File: config.mk
export PLATFORM = ihp-sg13g2
export DESIGN_NAME = instr_issue_ctrl
export DESIGN_NICKNAME = d
export VERILOG_FILES = /design/src/rtl/instr_issue_ctrl.sv
export SDC_FILE = /design/constraint.sdc
export NUM_CORES = 1
export LEC_CHECK = 0
export ABC_CLOCK_PERIOD_IN_PS = 1200
export BUFFER_PORTS_ARGS = -buffer_cell sg13g2_buf_2
export CELL_PAD_IN_SITES_DETAIL_PLACEMENT = 0
export CELL_PAD_IN_SITES_GLOBAL_PLACEMENT = 1
export CORE_UTILIZATION = 40
export DETAILED_ROUTE_END_ITERATION = 6
export PLACE_DENSITY_LB_ADDON = 0.12
export RECOVER_POWER = 25
export REMOVE_ABC_BUFFERS = 1
export SLEW_MARGIN = 15
export SYNTH_ARGS = -nofsm -noshare
export SYNTH_HDL_FRONTEND = slang
export SYNTH_SLANG_ARGS = --single-unit
File: constraint.sdc
create_clock -name clk -period 1.2 [get_ports clk]
set_input_delay 0 -clock clk [delete_from_list [all_inputs] [get_ports clk]]
set_output_delay 0 -clock clk [all_outputs]
set_load 0.005 [all_outputs]
File: src/rtl/instr_issue_ctrl.sv
// instr_issue_ctrl: single-issue instruction controller. It accepts one
// instruction word, decodes it, waits one cycle for the external ALU
// result and writes that result back to the register file. A legal
// instruction takes four cycles: IDLE, DECODE, EXEC, WB.
module instr_issue_ctrl #(
  parameter int RWIDTH = 6,
  parameter int DWIDTH = 32,
  parameter int IMM_IN = 15
) (
  input  logic              clk,
  input  logic              rst_n,
  input  logic [31:0]       instr,
  input  logic              instr_valid,
  output logic              instr_ready,
  input  logic [DWIDTH-1:0] ALUresult,
  output logic [RWIDTH-1:0] rs,
  output logic [RWIDTH-1:0] rt,
  output logic [RWIDTH-1:0] rd,
  output logic [DWIDTH-1:0] wd,
  output logic              we,
  output logic              muxsel1,
  output logic [IMM_IN-1:0] imm_in,
  output logic [3:0]        ALUopsel,
  output logic              done,
  output logic              illegal,
  output logic [15:0]       retired_cnt
);

  typedef enum logic [1:0] {
    IDLE   = 2'd0,
    DECODE = 2'd1,
    EXEC   = 2'd2,
    WB     = 2'd3
  } state_t;

  state_t            state_q;
  state_t            state_d;
  logic              run_q;      // 0 while in reset, 1 from the first clk edge after it
  logic [31:0]       instr_q;    // instruction in flight
  logic [4:0]        opcode;
  logic              is_rtype;
  logic              is_itype;
  logic              legal;
  logic [RWIDTH-1:0] dest;

  // Decode is a pure function of the captured word, so the operand fields
  // stay stable through EXEC and hold their last values in IDLE.
  assign opcode   = instr_q[31:27];
  assign is_rtype = (opcode == 5'b00000);
  assign is_itype = opcode[4];
  assign legal    = is_rtype | is_itype;
  assign dest     = is_itype ? instr_q[20:15] : instr_q[14:9];

  assign rs       = instr_q[26:21];
  assign rt       = instr_q[20:15];
  assign imm_in   = instr_q[14:0];
  assign muxsel1  = is_itype;
  assign ALUopsel = is_itype ? opcode[3:0] : instr_q[3:0];

  // State register.
  // NOTE: sequential state uses non-blocking assignments so every register
  // samples pre-edge values regardless of block ordering.
  always_ff @(posedge clk or negedge rst_n) begin
    if (!rst_n) begin
      state_q <= IDLE;
    end else begin
      state_q <= state_d;
    end
  end

  // Keeps instr_ready low while reset is held even though the FSM sits in IDLE.
  always_ff @(posedge clk or negedge rst_n) begin
    if (!rst_n) begin
      run_q <= 1'b0;
    end else begin
      run_q <= 1'b1;
    end
  end

  // Next-state logic.
  // NOTE: defaulting state_d before the case keeps this block free of latches.
  always_comb begin
    state_d = state_q;
    unique case (state_q)
      IDLE:    if (instr_valid && instr_ready) state_d = DECODE;
      DECODE:  state_d = legal ? EXEC : IDLE;
      EXEC:    state_d = WB;
      WB:      state_d = IDLE;
      default: state_d = IDLE;
    endcase
  end

  // Per-state strobes. They decode the asynchronously reset state register,
  // so reset drops we immediately, without waiting for a clock edge.
  always_comb begin
    instr_ready = 1'b0;
    illegal     = 1'b0;
    done        = 1'b0;
    we          = 1'b0;
    unique case (state_q)
      IDLE:    instr_ready = run_q;
      DECODE:  illegal     = ~legal;
      EXEC:    ;
      WB: begin
        done = 1'b1;
        we   = (rd != '0);
      end
      default: ;
    endcase
  end

  // Datapath registers: captured instruction, write-back target and data, retire counter.
  // NOTE: every register here is reset, including the captured instruction,
  // so the decoded outputs come up as zero.
  always_ff @(posedge clk or negedge rst_n) begin
    if (!rst_n) begin
      instr_q     <= '0;
      rd          <= '0;
      wd          <= '0;
      retired_cnt <= '0;
    end else begin
      if (instr_valid && instr_ready) begin
        instr_q <= instr;
      end
      if (state_q == EXEC) begin
        wd <= ALUresult;
        rd <= dest;
      end
      if (state_q == WB) begin
        retired_cnt <= retired_cnt + 16'd1;
      end
    end
  end

endmodule
File: ihp-sg13g2_excerpts/config.mk
# Some lines of ihp-sg13g2/config.mk
# The design's config.mk overrides what is set with ?=.
export DONT_USE_CELLS += \
sg13g2_lgcp_1 \
sg13g2_sighold \
sg13g2_slgcp_1 \
sg13g2_dfrbp_2
export IO_PLACER_V ?= Metal2
export IO_PLACER_H ?= Metal3
export CORE_MARGIN ?= 17.5
export PLACE_DENSITY ?= 0.65
export MIN_ROUTING_LAYER    ?= Metal2
export MAX_ROUTING_LAYER    ?= Metal5
File: ihp-sg13g2_excerpts/tech.lef
# Some lines of ihp-sg13g2/lef/sg13g2_tech.lef
LAYER Metal2
  TYPE ROUTING ;
  DIRECTION VERTICAL ;
  PITCH 0.48 ;
  WIDTH 0.20 ;
END Metal2
LAYER Metal3
  TYPE ROUTING ;
  DIRECTION HORIZONTAL ;
  PITCH 0.42 ;
  WIDTH 0.20 ;
END Metal3
LAYER Metal4
  TYPE ROUTING ;
  DIRECTION VERTICAL ;
  PITCH 0.48 ;
  WIDTH 0.20 ;
END Metal4
LAYER Metal5
  TYPE ROUTING ;
  DIRECTION HORIZONTAL ;
  PITCH 0.42 ;
  WIDTH 0.20 ;
END Metal5
# Some lines of ihp-sg13g2/lef/sg13g2_stdcell.lef
SITE CoreSite
  CLASS CORE ;
  SIZE 0.48 BY 3.78 ;
END CoreSite
File: ihp-sg13g2_excerpts/setRC.tcl
# Some lines of ihp-sg13g2/setRC.tcl
# Resistance in kohm and capacitance in pF, per um of wire. Final timing uses extracted values instead.
set_layer_rc -layer Metal2 -resistance 2.53519E-03 -capacitance 1.69121E-04
set_layer_rc -layer Metal3 -resistance 1.54329E-03 -capacitance 1.82832E-04
set_layer_rc -layer Metal4 -resistance 6.31424E-04 -capacitance 1.66454E-04
set_layer_rc -layer Metal5 -resistance 6.84051E-04 -capacitance 8.57431E-05
set_wire_rc -signal -resistance 2.07259E-03 -capacitance 1.73072E-04
set_wire_rc -clock -resistance 2.48603E-03 -capacitance 1.44812E-04
File: ihp-sg13g2_excerpts/cells.lib
/* An excerpt, not the whole library; the values are those that the flow read. Cells: for some kinds
   of gate, the type with the most total area after synthesis of the first run. It also covers part
   of the worst setup path after synthesis of the first run. Some of that path's arcs have their
   delay table, with only the index points near the path's slews and loads. Where several tables fit
   an arc's edges, the slowest sets its delay; tables that set no delay on this path are left out.
   Further tables are examples, with their first few index points only. Everything else is left out.
   */
/* ihp-sg13g2/lib/sg13g2_stdcell_typ_1p20V_25C.lib */
library (sg13g2_stdcell_typ_1p20V_25C) {
  delay_model : table_lookup;
  capacitive_load_unit (1,pf);
  leakage_power_unit : "1pW";
  time_unit : "1ns";
  voltage_unit : "1V";
  input_threshold_pct_fall : 50;
  input_threshold_pct_rise : 50;
  nom_temperature : 25;
  nom_voltage : 1.2;
  output_threshold_pct_fall : 50;
  output_threshold_pct_rise : 50;
  slew_lower_threshold_pct_fall : 20;
  slew_lower_threshold_pct_rise : 20;
  slew_upper_threshold_pct_fall : 80;
  slew_upper_threshold_pct_rise : 80;
  operating_conditions (sg13g2_stdcell_typ_1p20V_25C) {
    process : 1;
    temperature : 25;
    voltage : 1.2;
  }
  power_lut_template (POWER_7x7ds1) {
    variable_1 : input_transition_time;
    variable_2 : total_output_net_capacitance;
  }
  lu_table_template (TIMING_DELAY_7x7ds1) {
    variable_1 : input_net_transition;
    variable_2 : total_output_net_capacitance;
  }
  power_lut_template (passive_POWER_7x1ds1) {
    variable_1 : input_transition_time;
  }
  cell (sg13g2_buf_1) {
    area : 7.2576;
    cell_leakage_power : 110.317;
    pin (X) {
      direction : "output";
      function : "A";
      max_capacitance : 0.3;
    }
    pin (A) {
      direction : "input";
      capacitance : 0.00226339;
    }
  }
  cell (sg13g2_dfrbpq_1) {
    area : 48.9888;
    cell_leakage_power : 510.516;
    pin (Q) {
      direction : "output";
      function : "IQ";
      max_capacitance : 0.3;
      timing () {
        related_pin : "CLK";
        timing_sense : non_unate;
        timing_type : rising_edge;
        cell_rise (TIMING_DELAY_7x7ds1) {
          index_1 ("0.0186, 0.0966, 0.174");
          index_2 ("0.001, 0.0234");
          values ( \
            "0.156312, 0.221556", \
            "0.193883, 0.259702", \
            "0.219552, 0.28525" \
          );
        }
      }
    }
    pin (CLK) {
      direction : "input";
      capacitance : 0.00276968;
      internal_power () {
        rise_power (passive_POWER_7x1ds1) {
          index_1 ("0.0186, 0.0966, 0.174");
          values ( \
            "0.0110468, 0.0106605, 0.0106869" \
          );
        }
      }
    }
    pin (D) {
      direction : "input";
      capacitance : 0.00141962;
    }
    pin (RESET_B) {
      direction : "input";
      capacitance : 0.00508666;
    }
    ff (IQ,IQN) {
      clear : "RESET_B'";
      clocked_on : "CLK";
      next_state : "D";
    }
  }
  cell (sg13g2_mux2_1) {
    area : 18.144;
    cell_leakage_power : 246.339;
    pin (X) {
      direction : "output";
      function : "(!S*A0)+(S*A1)";
      max_capacitance : 0.3;
      internal_power () {
        related_pin : "S";
        rise_power (POWER_7x7ds1) {
          index_1 ("0.0186, 0.0966");
          index_2 ("0.001, 0.0234, 0.039");
          values ( \
            "0.00907677, 0.00945737, 0.00948487", \
            "0.00898543, 0.00934673, 0.00940513" \
          );
        }
      }
    }
    pin (A0) {
      direction : "input";
      capacitance : 0.00278055;
    }
    pin (A1) {
      direction : "input";
      capacitance : 0.00288461;
    }
    pin (S) {
      direction : "input";
      capacitance : 0.00505031;
    }
  }
  cell (sg13g2_nand4_1) {
    area : 10.8864;
    pin (Y) {
      direction : "output";
      function : "!(A*B*C*D)";
      max_capacitance : 0.3;
      timing () {
        related_pin : "C";
        timing_sense : negative_unate;
        timing_type : combinational;
        cell_fall (TIMING_DELAY_7x7ds1) {
          index_1 ("0.0186, 0.0966, 0.174");
          index_2 ("0.001, 0.0234, 0.039");
          values ( \
            "0.0791897, 0.257114, 0.379621", \
            "0.10484, 0.287102, 0.410026", \
            "0.122763, 0.31317, 0.436788" \
          );
        }
      }
      timing () {
        related_pin : "D";
        timing_sense : negative_unate;
        timing_type : combinational;
        cell_fall (TIMING_DELAY_7x7ds1) {
          index_1 ("0.0966, 0.174, 0.3294");
          index_2 ("0.001, 0.0234, 0.039");
          values ( \
            "0.108794, 0.289985, 0.412895", \
            "0.1265, 0.313436, 0.436884", \
            "0.15249, 0.354015, 0.480567" \
          );
        }
      }
    }
    pin (A) {
      direction : "input";
      capacitance : 0.00287103;
    }
    pin (B) {
      direction : "input";
      capacitance : 0.00301034;
    }
    pin (C) {
      direction : "input";
      capacitance : 0.00302907;
    }
    pin (D) {
      direction : "input";
      capacitance : 0.00299934;
    }
  }
  cell (sg13g2_nor4_2) {
    area : 21.7728;
    pin (Y) {
      direction : "output";
      function : "!(A+B+C+D)";
      max_capacitance : 0.6;
      timing () {
        related_pin : "B";
        timing_sense : negative_unate;
        timing_type : combinational;
        cell_rise (TIMING_DELAY_7x7ds1) {
          index_1 ("0.174, 0.3294");
          index_2 ("0.001, 0.0468");
          values ( \
            "0.148284, 0.429142", \
            "0.171035, 0.469407" \
          );
        }
      }
    }
    pin (A) {
      direction : "input";
      capacitance : 0.00575888;
    }
    pin (B) {
      direction : "input";
      capacitance : 0.00571716;
    }
    pin (C) {
      direction : "input";
      capacitance : 0.00567206;
    }
    pin (D) {
      direction : "input";
      capacitance : 0.00553397;
    }
  }
  cell (sg13g2_xnor2_1) {
    area : 14.5152;
    pin (Y) {
      direction : "output";
      function : "!(A^B)";
      max_capacitance : 0.3;
      timing () {
        related_pin : "B";
        timing_sense : positive_unate;
        timing_type : combinational;
        when : "A";
        cell_fall (TIMING_DELAY_7x7ds1) {
          index_1 ("0.0966, 0.174, 0.3294");
          index_2 ("0.001, 0.0234, 0.039");
          values ( \
            "0.103958, 0.197621, 0.261463", \
            "0.124748, 0.219568, 0.283388", \
            "0.154555, 0.252014, 0.315671" \
          );
        }
      }
    }
    pin (A) {
      direction : "input";
      capacitance : 0.00562179;
    }
    pin (B) {
      direction : "input";
      capacitance : 0.00508831;
    }
  }
}
# After elaboration in Yosys (flattened, before gate mapping)
# Index checks and enable logic that the tools add are counted.
# op_classes
add_sub_neg	1
mul	0
div_mod_pow	0
order_cmp	0
n_eq_ne	4
shifts	0
muxes	9
bitwise	2
n_reduce_logical	4
# ops
cell	n
$add 16x1->16 const B	1
$pmux 2 s4	1
$mux 6	1
$reduce_bool 6->1	1
$logic_not 5->1	1
$eq 2x2->1 const B	2
$mux 1	4
$mux 2	2
$mux 4	1
$eq 2x1->1 const B	1
$logic_not 2->1	1
$ne 2x2->1 const B	1
$logic_and 1x1->1	1
$not 1->1	1
$or 1x1->1	1
# word_totals
ff_bits	89
latchBits	0
ram_bits	0
romBits	0
wordCells	26
memories	0

# Depth between registers and ports, before layout
# Gate-level depths: netlist of the first run.
# logic_depth
word_depth	5
ltp_mapped	6
depth_no_buf	4

# Least setup slack after synthesis of the first run
# OpenSTA, ideal clock, no wires.
# synth_timing
path_type	register to register
startpoint	register retired_cnt[2]
endpoint	register retired_cnt[15]
arrival_ns	0.918
slack_ns	0.159
stages_incl_launch_ff	5
period_less_slack_ns	1.041
path_cell_list	dfrbpq_1 nand4_1 nor4_2 nand4_1 xnor2_1
# synth_via
elab_chain_cells	1
# synth_rtl
element	line_no	rtl
from (decl)	26	output logic [15:0] retired_cnt
from (signal assigned)	130	retired_cnt <= retired_cnt + 16'd1;
$add 16x1->16	130	
# Every way passes these cells.
# A chain may end at the register's enable or synchronous reset.

# Final worst setup path of the first run
# layout_timing
startpoint	register retired_cnt[0]
endpoint	register retired_cnt[15]
# The elaborated chain is that of the path after synthesis.

# Use of the excerpt's cells after synthesis of the first run
# synth_cell_usage
cell	n	area_um2
dfrbpq_1	89	4360.0
mux2_1	68	1233.8
buf_1	31	225.0
xnor2_1	11	159.7
nand4_1	5	54.4
nor4_2	2	43.5
types not in the excerpt (14)	67	602.4
total	273	6678.8

# Worst setup path after synthesis of the first run, arc by arc
# OpenSTA, ideal clock, no wires.
# synth_path_start
path_type	register to register
launch_clock_arrival_ns	0.0000
# synth_path_arcs
cell	pins	edges	in_slew_ns	fanout	load_pF	arc_delay_ns
dfrbpq_1	CLK->Q	rise->rise	0.0000	5	0.0198	0.2019
nand4_1	C->Y	rise->fall	0.0892	3	0.0143	0.2105
nor4_2	B->Y	fall->rise	0.1938	4	0.0145	0.2348
nand4_1	D->Y	rise->fall	0.1910	1	0.0051	0.1636
xnor2_1	B->Y	fall->fall	0.1024	1	0.0014	0.1073
# synth_capture
arrival_ns	0.9182
required_ns	1.0776
slack_ns	0.1594

==> results of run 1 <==
[flip-flops by register name (all words and copies together) (netlist names)]
register,count
instr_q,32
run_q,1
state_q,2
wd,32
retired_cnt,16
rd,6
[layout make-up]
type	count	area (sq um)	area share (%)
clock buffers	17	392	4.08
clock inverters	7	38.1	0.397
inverters	4	21.8	0.227
multi-input cells	141	2020	21.0
flip-flops and latches	89	4360	45.4
tie cells	1	7.26	0.0756
repair buffers	260	2770	28.8
[worst max-delay path: stages, from the launching register on]
cell      delay, ps
dfrbpq_1        230
nand4_1         220
nor4_2          260
nand4_1         180
xnor2_1         120
[per-layer routing]
metal | wire, um | up-vias | GRT usage (%)
Metal1 | - | 1470 | -
Metal2 | 7390 | 1186 | 17.1
Metal3 | 6380 | 9 | 11.4
Metal4 | 83 | 0 | 0
Metal5 | 0 | - | 0
[logic make-up after synthesis]
logic type / after synthesis
flops: 89
simple gates: 43
other cells: 1
xor+xnor: 17
compound gates: 13
mux: 68
buf+inv: 42
[placed cells by master (no fill, tap or decap), drive strengths merged]
| cell | n |
|---|---|
| buf | 212 |
| dfrbpq | 89 |
| mux2 | 68 |
| dlygate4sd3 | 65 |
| a21oi | 13 |
| inv | 11 |
| nor2 | 11 |
| xnor2 | 11 |
| nor2b | 7 |
| nand2 | 6 |
| xor2 | 6 |
| nand4 | 5 |
| nor4 | 4 |
| nand3 | 3 |
| nor3 | 3 |
| and2 | 2 |
| or2 | 1 |
| and4 | 1 |
| tiehi | 1 |
[worst paths after layout]
check                                start               to  slack, ps  cells past startpoint
hold reg to reg            retired_cnt[15]  retired_cnt[15]        300                      1
setup / recovery            retired_cnt[0]  retired_cnt[15]         70                      4
setup reg to reg            retired_cnt[0]  retired_cnt[15]         70                      4
hold / removal                 instr_valid      instr_q[10]         70                      4
min in group asynchronous            rst_n      instr_q[17]        330                      2
max in group asynchronous            rst_n            wd[8]        260                      5
[repair_timing]
action                                  in CTS  in global routing
hold buffers                                65                  0
endpoints found under the hold margin       67                  0
gates resized for setup                      0                  2
setup buffers                                0                  2
endpoints found under the setup margin       0                 10
[metrics by stage]
stage	worst slack [ps]	hold slack (ps)	total power, uW	cell area (sq um)
after detailed placement	56.7	190	9020	8150
after global routing	-11.0	76.0	11300	9600
after CTS	57.5	60.0	11000	9640
after floorplan	-745	97.0	7520	6390
after global placement	108	189	9000	8150
final	65.5	71.2	10700	9600
[report_power, final]
| group | switching, uW | total, uW | internal (uW) |
|---|---|---|---|
| logic | 997 | 2740 | 1740 |
| registers | 506 | 6250 | 5740 |
| clock network | 730 | 1750 | 1020 |
| total | 2230 | 10700 | 8510 |
==> metrics.csv, run 1 <==
metric;value;unit
status;finished, violations left;
failing checks;fanout limit;
Yosys warning total;1;
GPL Wtd Cong;0.547;
Setup violations, final;0;
Vias per Instance;5.13;
max cap viols;0;
CTS max path bufs;2;
clock slew at reported path FFs;30;ps
pwr dens;1120;nW/um^2
DR vias;2665;
DRC;0;
clk root buf;buf_4;
most common cell in the netlist;dfrbpq_1;
DR WL/cell;26.7;um
complex-gate fraction of the synthesized area;1.77;%
Cells after Synth;273;
ANT nets after route;0;
largest net degree at the start of global routing;17;
vias in the first global route;2959;
Layout fillers;798;
area of the core;16000;sq um
initial antenna violation count;0;
drt pass-1 iters;4;
sequential cell area fraction in the yosys report;65.3;%
Final Hold Fails;0;
Clock Sinks;89;
chip width;164;um
share of the synthesized area in the top cell type;65.3;%
# Taps;0;
Final nets;581;
Slew @ Worst Pin;315;ps
Setup crit end kind;flip-flop;
Fmax;0.881;GHz
Final Non-Filler Cells;519;
Diodes inserted;0;
synthesized flop and latch total;89;
xor and xnor area share after synthesis;3.69;%
# IOs;157;
DIE HEIGHT;164;um
syn_area_per_cell;24.5;sq um
post-synthesis mux area share;18.5;%
Synth area leader;dfrbpq_1;
HP Class;input pin to flip-flop;
Synth area leaders;dfrbpq_1 65%, mux2_1 18%, buf_1 3.4%, xnor2_1 2.4%, a21oi_1 1.8%;
main combinational cell family by area after synthesis;multiplexers;
DIE AREA;27000;sq um
Yosys cell types;20;
Simple-Gate Fraction of Synth Area;6.03;%
final core utilization;59.8;%
Peak VDD IR;7320;uV
setup TNS;0;ps
CP required;1410;ps
placed cell count;428;
gr ovfl total;0;
Final Cycle Share;94.5;%
initial DRC count;103;
ratio of cells with drive above 1 in the final layout;32.0;%
pins over their fanout limit;1;
first-pass GRT wire length;20.5;mm
Tot GR Track Use;6.99;%
Static Leak;0.484;uW
Synth Flop Type;dfrbpq_1;
total CTS buffers;17;
CP Launch Type;flip-flop;
Final Critical Period;1130;ps
area delta synth->final;43.8;%
worst-path maximum fanout;5;
final wirelength;13.9;mm
commonest cells in the netlist;89 x dfrbpq_1, 68 x mux2_1, 31 x buf_1;
PortBufs;156;
Clock Skews;2.55;ps
crit path DAT;1350;ps
Rel. slew slack;87.4;%
H-tree lvl count;4;
crit path kind;flip-flop to flip-flop;
worst skew pair latency;330;ps
Core Rows;33;
Starting Density;41.6;%
DP HPWL;10.7;mm
TritonCTS clock tree;done;
synthesized cell area;6680;sq um
max-slew violation count;0;
Note: power is estimated with default switching activity, not from simulation.
==> run 2, diff against run 1 <==
- ABC_AREA: default -> 1
- CORE_MARGIN: default -> 22
==> metrics.csv, run 2 <==
metric;value;unit
clock slew at reported path FFs;30;ps
Rel. slew slack;90.4;%
Slew @ Worst Pin;241;ps
Clock Sinks;89;
# Taps;0;
initial antenna violation count;0;
failing checks;fanout limit, setup timing;
CP Launch Type;flip-flop;
CP peak stage delay;180;ps
Final nets;613;
TritonCTS clock tree;done;
vias in the first global route;3212;
commonest cells in the netlist;89 x dfrbpq_1, 61 x mux2_1, 37 x buf_1;
Vias per Instance;5.07;
worst r2r path cells;9;
CTS max path bufs;2;
Synth Flop Type;dfrbpq_1;
Metal4 WL;13;um
Diodes inserted;0;
final wirelength;15.0;mm
Fmax;0.818;GHz
fin worst setup slack;-22.8;ps
DRC;0;
hold path depth;4;
DR vias;2796;
area delta synth->final;45.5;%
Setup crit end kind;flip-flop;
clk root buf;buf_4;
chip width;173;um
synthesized cell area;6640;sq um
CP required;1410;ps
DIE HEIGHT;173;um
first-pass GRT wire length;21.9;mm
CP max-delay cell;dfrbpq_1;
Setup violations, final;5;
max cap viols;0;
total CTS buffers;17;
worst-path maximum fanout;3;
ratio of cells with drive above 1 in the final layout;27.2;%
DP HPWL;11.4;mm
initial DRC count;103;
Yosys cell types;22;
max-slew violation count;0;
Core Rows;33;
Cells after Synth;289;
pins over their fanout limit;1;
H-tree lvl count;4;
GPL Wtd Cong;0.549;
reg-to-reg endpoint;retired_cnt[11];
PortBufs;156;
total power draw;11000;uW
Placed Instance Area;8170;sq um
Final Critical Period;1220;ps
reg2reg start;state_q[0];
crit path kind;flip-flop to flip-flop;
wl on Metal2;7.92;mm
Tot GR Track Use;6.80;%
most common cell in the netlist;dfrbpq_1;
unrepaired setup endpoints after global routing;true;
biggest regs;instr_q (32), wd (32), retired_cnt (16);
Final Cycle Share;102;%
Static Leak;0.481;uW
Hold Crit Start;instr[27];
Synth area leader;dfrbpq_1;
status;finished, violations left;
worst skew pair latency;330;ps
crit path DAT;1430;ps
commonest non-fill, non-tap cell in the layout;buf_2;
Hold Path End;instr_q[27];
pwr dens;1140;nW/um^2
HP Class;input pin to flip-flop;
final instance area;9660;sq um
critical path buffer and inverter count;3;
Final Hold Fails;0;
Synth area leaders;dfrbpq_1 66%, mux2_1 17%, buf_1 4.0%, a21oi_1 2.5%, inv_1 1.6%;
largest net degree at the start of global routing;17;
cell chain of the critical path;nand2_1 > inv_4 > nand4_1 > nor3_2 > nand3_1 > buf_1 > buf_2 > o21ai_1 > nor2b_1;
DR WL/cell;27.3;um
Yosys warning total;1;
delay-heaviest family, CP;simple AND/OR/NAND/NOR gates;
Clock Skews;3.80;ps
DIE AREA;29900;sq um
sequential cell area fraction in the yosys report;65.7;%
synthesized flop and latch total;89;
area of the core;16000;sq um
syn_area_per_cell;23.0;sq um
Peak VDD IR;10300;uV
share of the synthesized area in the top cell type;65.7;%
drt pass-1 iters;4;
Starting Density;41.4;%
ANT nets after route;0;
gr ovfl total;0;
commonest cells after routing, fill and taps aside;122 x buf_2, 88 x dfrbpq_1, 84 x buf_1;
reg2reg setup slack;-20;ps
Metal3 wire length;7.08;mm
# IOs;157;
[run 2: area by class of cell]
cell class                 instances  area (sq um)
clock buffer                      17           392
inverter                          20           118
tie                                1          7.26
multi-input combinational        142          1890
clock inverter                     7          38.1
sequential                        89          4360
fill                             814          6390
timing repair buffer             275          2850
[run 2: what timing repair did]
item	in CTS	in global routing
endpoints found under the setup margin	3	8
hold endpoints to repair	66	0
setup buffers	2	3
hold buffers	66	0
pin swaps	1	2
resized for setup	3	5
[run 2: tightest hold or removal path, delay by kind of cell]
| family | cells | cell delay (ps) |
|---|---|---|
| buffers and inverters | 2 | 420 |
| AND/OR/NAND/NOR | 1 | 30 |
| AO/OA/AOI/OAI | 1 | 30 |
[run 2: metal layers]
metal / track usage [%] / vias to the layer above / share of wire (%)
Metal1: - / 1536 / -
Metal2: 16.6 / 1252 / 53
Metal3: 11.2 / 8 / 47
Metal4: 0 / 0 / 0.087
Metal5: 0 / - / 0
[run 2: worst max path at each step]
stage	startpoint	end	slack [ps]	cells past startpoint
6_report	state_q[0]	retired_cnt[11]	-20	9
2_1_floorplan	state_q[1]	rd[0]	-300	3
3_3_place_gp	retired_cnt[3]	retired_cnt[15]	-10	8
5_1_grt	retired_cnt[1]	retired_cnt[14]	-180	9
4_1_cts	retired_cnt[1]	retired_cnt[14]	-30	9
3_5_place_dp	retired_cnt[3]	retired_cnt[14]	-60	9
[run 2: cell families after synthesis]
| family | count (synthesis) | synth area share (%) |
|---|---|---|
| compound gates | 26 | 3.72 |
| mux | 61 | 16.7 |
| flops | 89 | 65.7 |
| simple gates | 45 | 5.82 |
| buf+inv | 57 | 5.77 |
| xor+xnor | 10 | 2.19 |
| other cells | 1 | 0.109 |
[run 2: report_power, final]
part           internal (uW)  switching (uW)
clock                   1020             742
combinational           1760            1220
sequential              5790             465
total                   8570            2430
[run 2: stage by stage]
stage / utilization (%) / hold slack [ps] / setup WS (ps) / cells / setup TNS, ps
3_3_place_gp: 50.9 / 179 / -13.9 / 455 / -25.2
5_1_grt: 60.2 / 191 / -179 / 551 / -1060
6_report: 60.2 / 209 / -22.8 / 551 / -59.4
4_1_cts: 60.5 / 195 / -28.7 / 548 / -78.8
2_1_floorplan: - / 97.0 / -302 / 252 / -21100
3_5_place_dp: 50.9 / 177 / -57.8 / 456 / -160
==> run 3, diff against run 2 <==
- BUFFER_PORTS_ARGS: -buffer_cell sg13g2_buf_2 -> default
- CORE_UTILIZATION: 40 -> 35
- DONT_BUFFER_PORTS: default -> 1
- GPL_TIMING_DRIVEN: default -> 0
==> metrics.csv, run 3 (synthesis gave the netlist of run 2 again) <==
metric;value;unit
DR vias;2149;
Core Rows;36;
status;finished, violations left;
ratio of cells with drive above 1 in the final layout;11.5;%
total CTS buffers;17;
Final Critical Period;1320;ps
Fmax;0.755;GHz
initial DRC count;75;
pins over their fanout limit;1;
wl on Metal2;7.08;mm
initial antenna violation count;0;
vias in the first global route;2523;
drt pass-1 iters;4;
CTS max path bufs;2;
HP Class;input pin to async pin;
Fin Hold WS;-235;ps
Clock Skews;12.0;ps
Hold-fix buffers, CTS;65;
Setup violations, final;5;
Starting Density;35.5;%
ANT nets after route;0;
Static Leak;0.733;uW
first-pass GRT wire length;21.0;mm
Vias per Instance;5.87;
GPL Wtd Cong;0.585;
Slew @ Worst Pin;289;ps
Diodes inserted;0;
PortBufs;0;
DP HPWL;10.2;mm
commonest cells after routing, fill and taps aside;84 x dfrbpq_1, 65 x dlygate4sd3_1, 61 x mux2_1;
pwr dens;1260;nW/um^2
commonest non-fill, non-tap cell in the layout;dfrbpq_1;
clock slew at reported path FFs;40;ps
Final Cycle Share;110;%
# Taps;0;
Clock Sinks;89;
CP Launch Type;flip-flop;
worst-path maximum fanout;5;
Peak VDD IR;9430;uV
final wirelength;14.3;mm
Final Hold Fails;89;
chip width;182;um
setup TNS;-507;ps
# IOs;157;
failing checks;hold timing, fanout limit, setup timing;
worst skew pair latency;340;ps
Setup crit end kind;flip-flop;
Placed Instance Area;6480;sq um
Metal4 WL;8;um
TritonCTS clock tree;done;
crit path kind;flip-flop to flip-flop;
largest net degree at the start of global routing;90;
max cap viols;0;
final instance area;8100;sq um
area of the core;18700;sq um
max-slew violation count;0;
unrepaired setup endpoints after global routing;true;
DR WL/cell;39.0;um
fin worst setup slack;-125;ps
gr ovfl total;0;
Final nets;428;
biggest regs;instr_q (32), wd (32), retired_cnt (16);
H-tree lvl count;4;
area delta synth->final;22.1;%
Rel. slew slack;88.5;%
DIE AREA;33000;sq um
CP required;1420;ps
clk root buf;buf_4;
DIE HEIGHT;182;um
crit path DAT;1540;ps
DRC;0;
Tot GR Track Use;5.95;%
Metal3 wire length;7.19;mm
==> run 3: cell count changes in the layout (fill, tap and decap cells not counted), moves of 2 or more <==
cell | before | now
buf_4 | 3 | 1
buf_2 | 122 | 9
buf_1 | 84 | 16
nand2_2 | 1 | 5
inv_2 | 2 | 0
dfrbpq_1 | 88 | 84
nand2_1 | 12 | 8
dfrbpq_2 | 1 | 5
==> run 3: what timing repair did <==
| item | in CTS | in global routing |
|---|---|---|
| pin swaps | 6 | 5 |
| setup buffers | 8 | 3 |
| setup endpoints to repair | 40 | 53 |
| hold endpoints to repair | 153 | 89 |
| gates resized for setup | 14 | 6 |
==> run 3: worst max-delay path, stage by stage, from the launching register on <==
cell	delay (ps)
dfrbpq_2	220
nand2_2	70
nor3_2	90
nand4_1	100
buf_2	110
nor3_2	100
nand3_1	130
nor3_2	160
nand3_1	120
xnor2_1	110
==> run 3: final cells by class <==
cell class                 instances  area (sq um)
tie                                1          7.26
clock inverter                     7          38.1
clock buffer                      17           392
multi-input combinational        142          1910
sequential                        89          4370
fill                            1044         10600
inverter                          20           120
timing repair buffer              90          1260
==> run 3: worst paths after layout <==
path                              endpoint      startpoint  depth (start not counted)  slack, ps
max                        retired_cnt[15]  retired_cnt[1]                          9       -120
min                             instr_q[4]           rst_n                          0       -240
max reg2reg                retired_cnt[15]  retired_cnt[1]                          9       -120
min reg2reg                 retired_cnt[3]  retired_cnt[3]                          1        290
max in group asynchronous      instr_q[31]           rst_n                          0       1350
min in group clk               instr_q[28]       instr[28]                          3        150
==> run 3: metal layers <==
layer	part of all wire [%]	up-vias	GRT usage, %
Metal5	0	-	0
Metal4	0.056	0	0
Metal3	50	4	10.6
Metal2	50	979	13.5
Metal1	-	1166	-
==> run 3: report_power, final <==
part,total (uW),switching (uW),internal [uW]
registers,6570,762,5810
clock network,1790,772,1020
logic,1840,719,1120
total,10200,2250,7960
==> run 3: metrics by stage <==
step           instances  utilization [%]  power (uW)  worst slack, ps  hold WS, ps
2_1_floorplan        252                -        7710             -302         97.0
5_1_grt              366             43.4       10800             -244         -262
6_report             366             43.4       10200             -125         -235
3_5_place_dp         268             34.7        8340             -482          120
3_3_place_gp         252             34.1        8250             -856          119
4_1_cts              364             43.2       10300             -165         -213
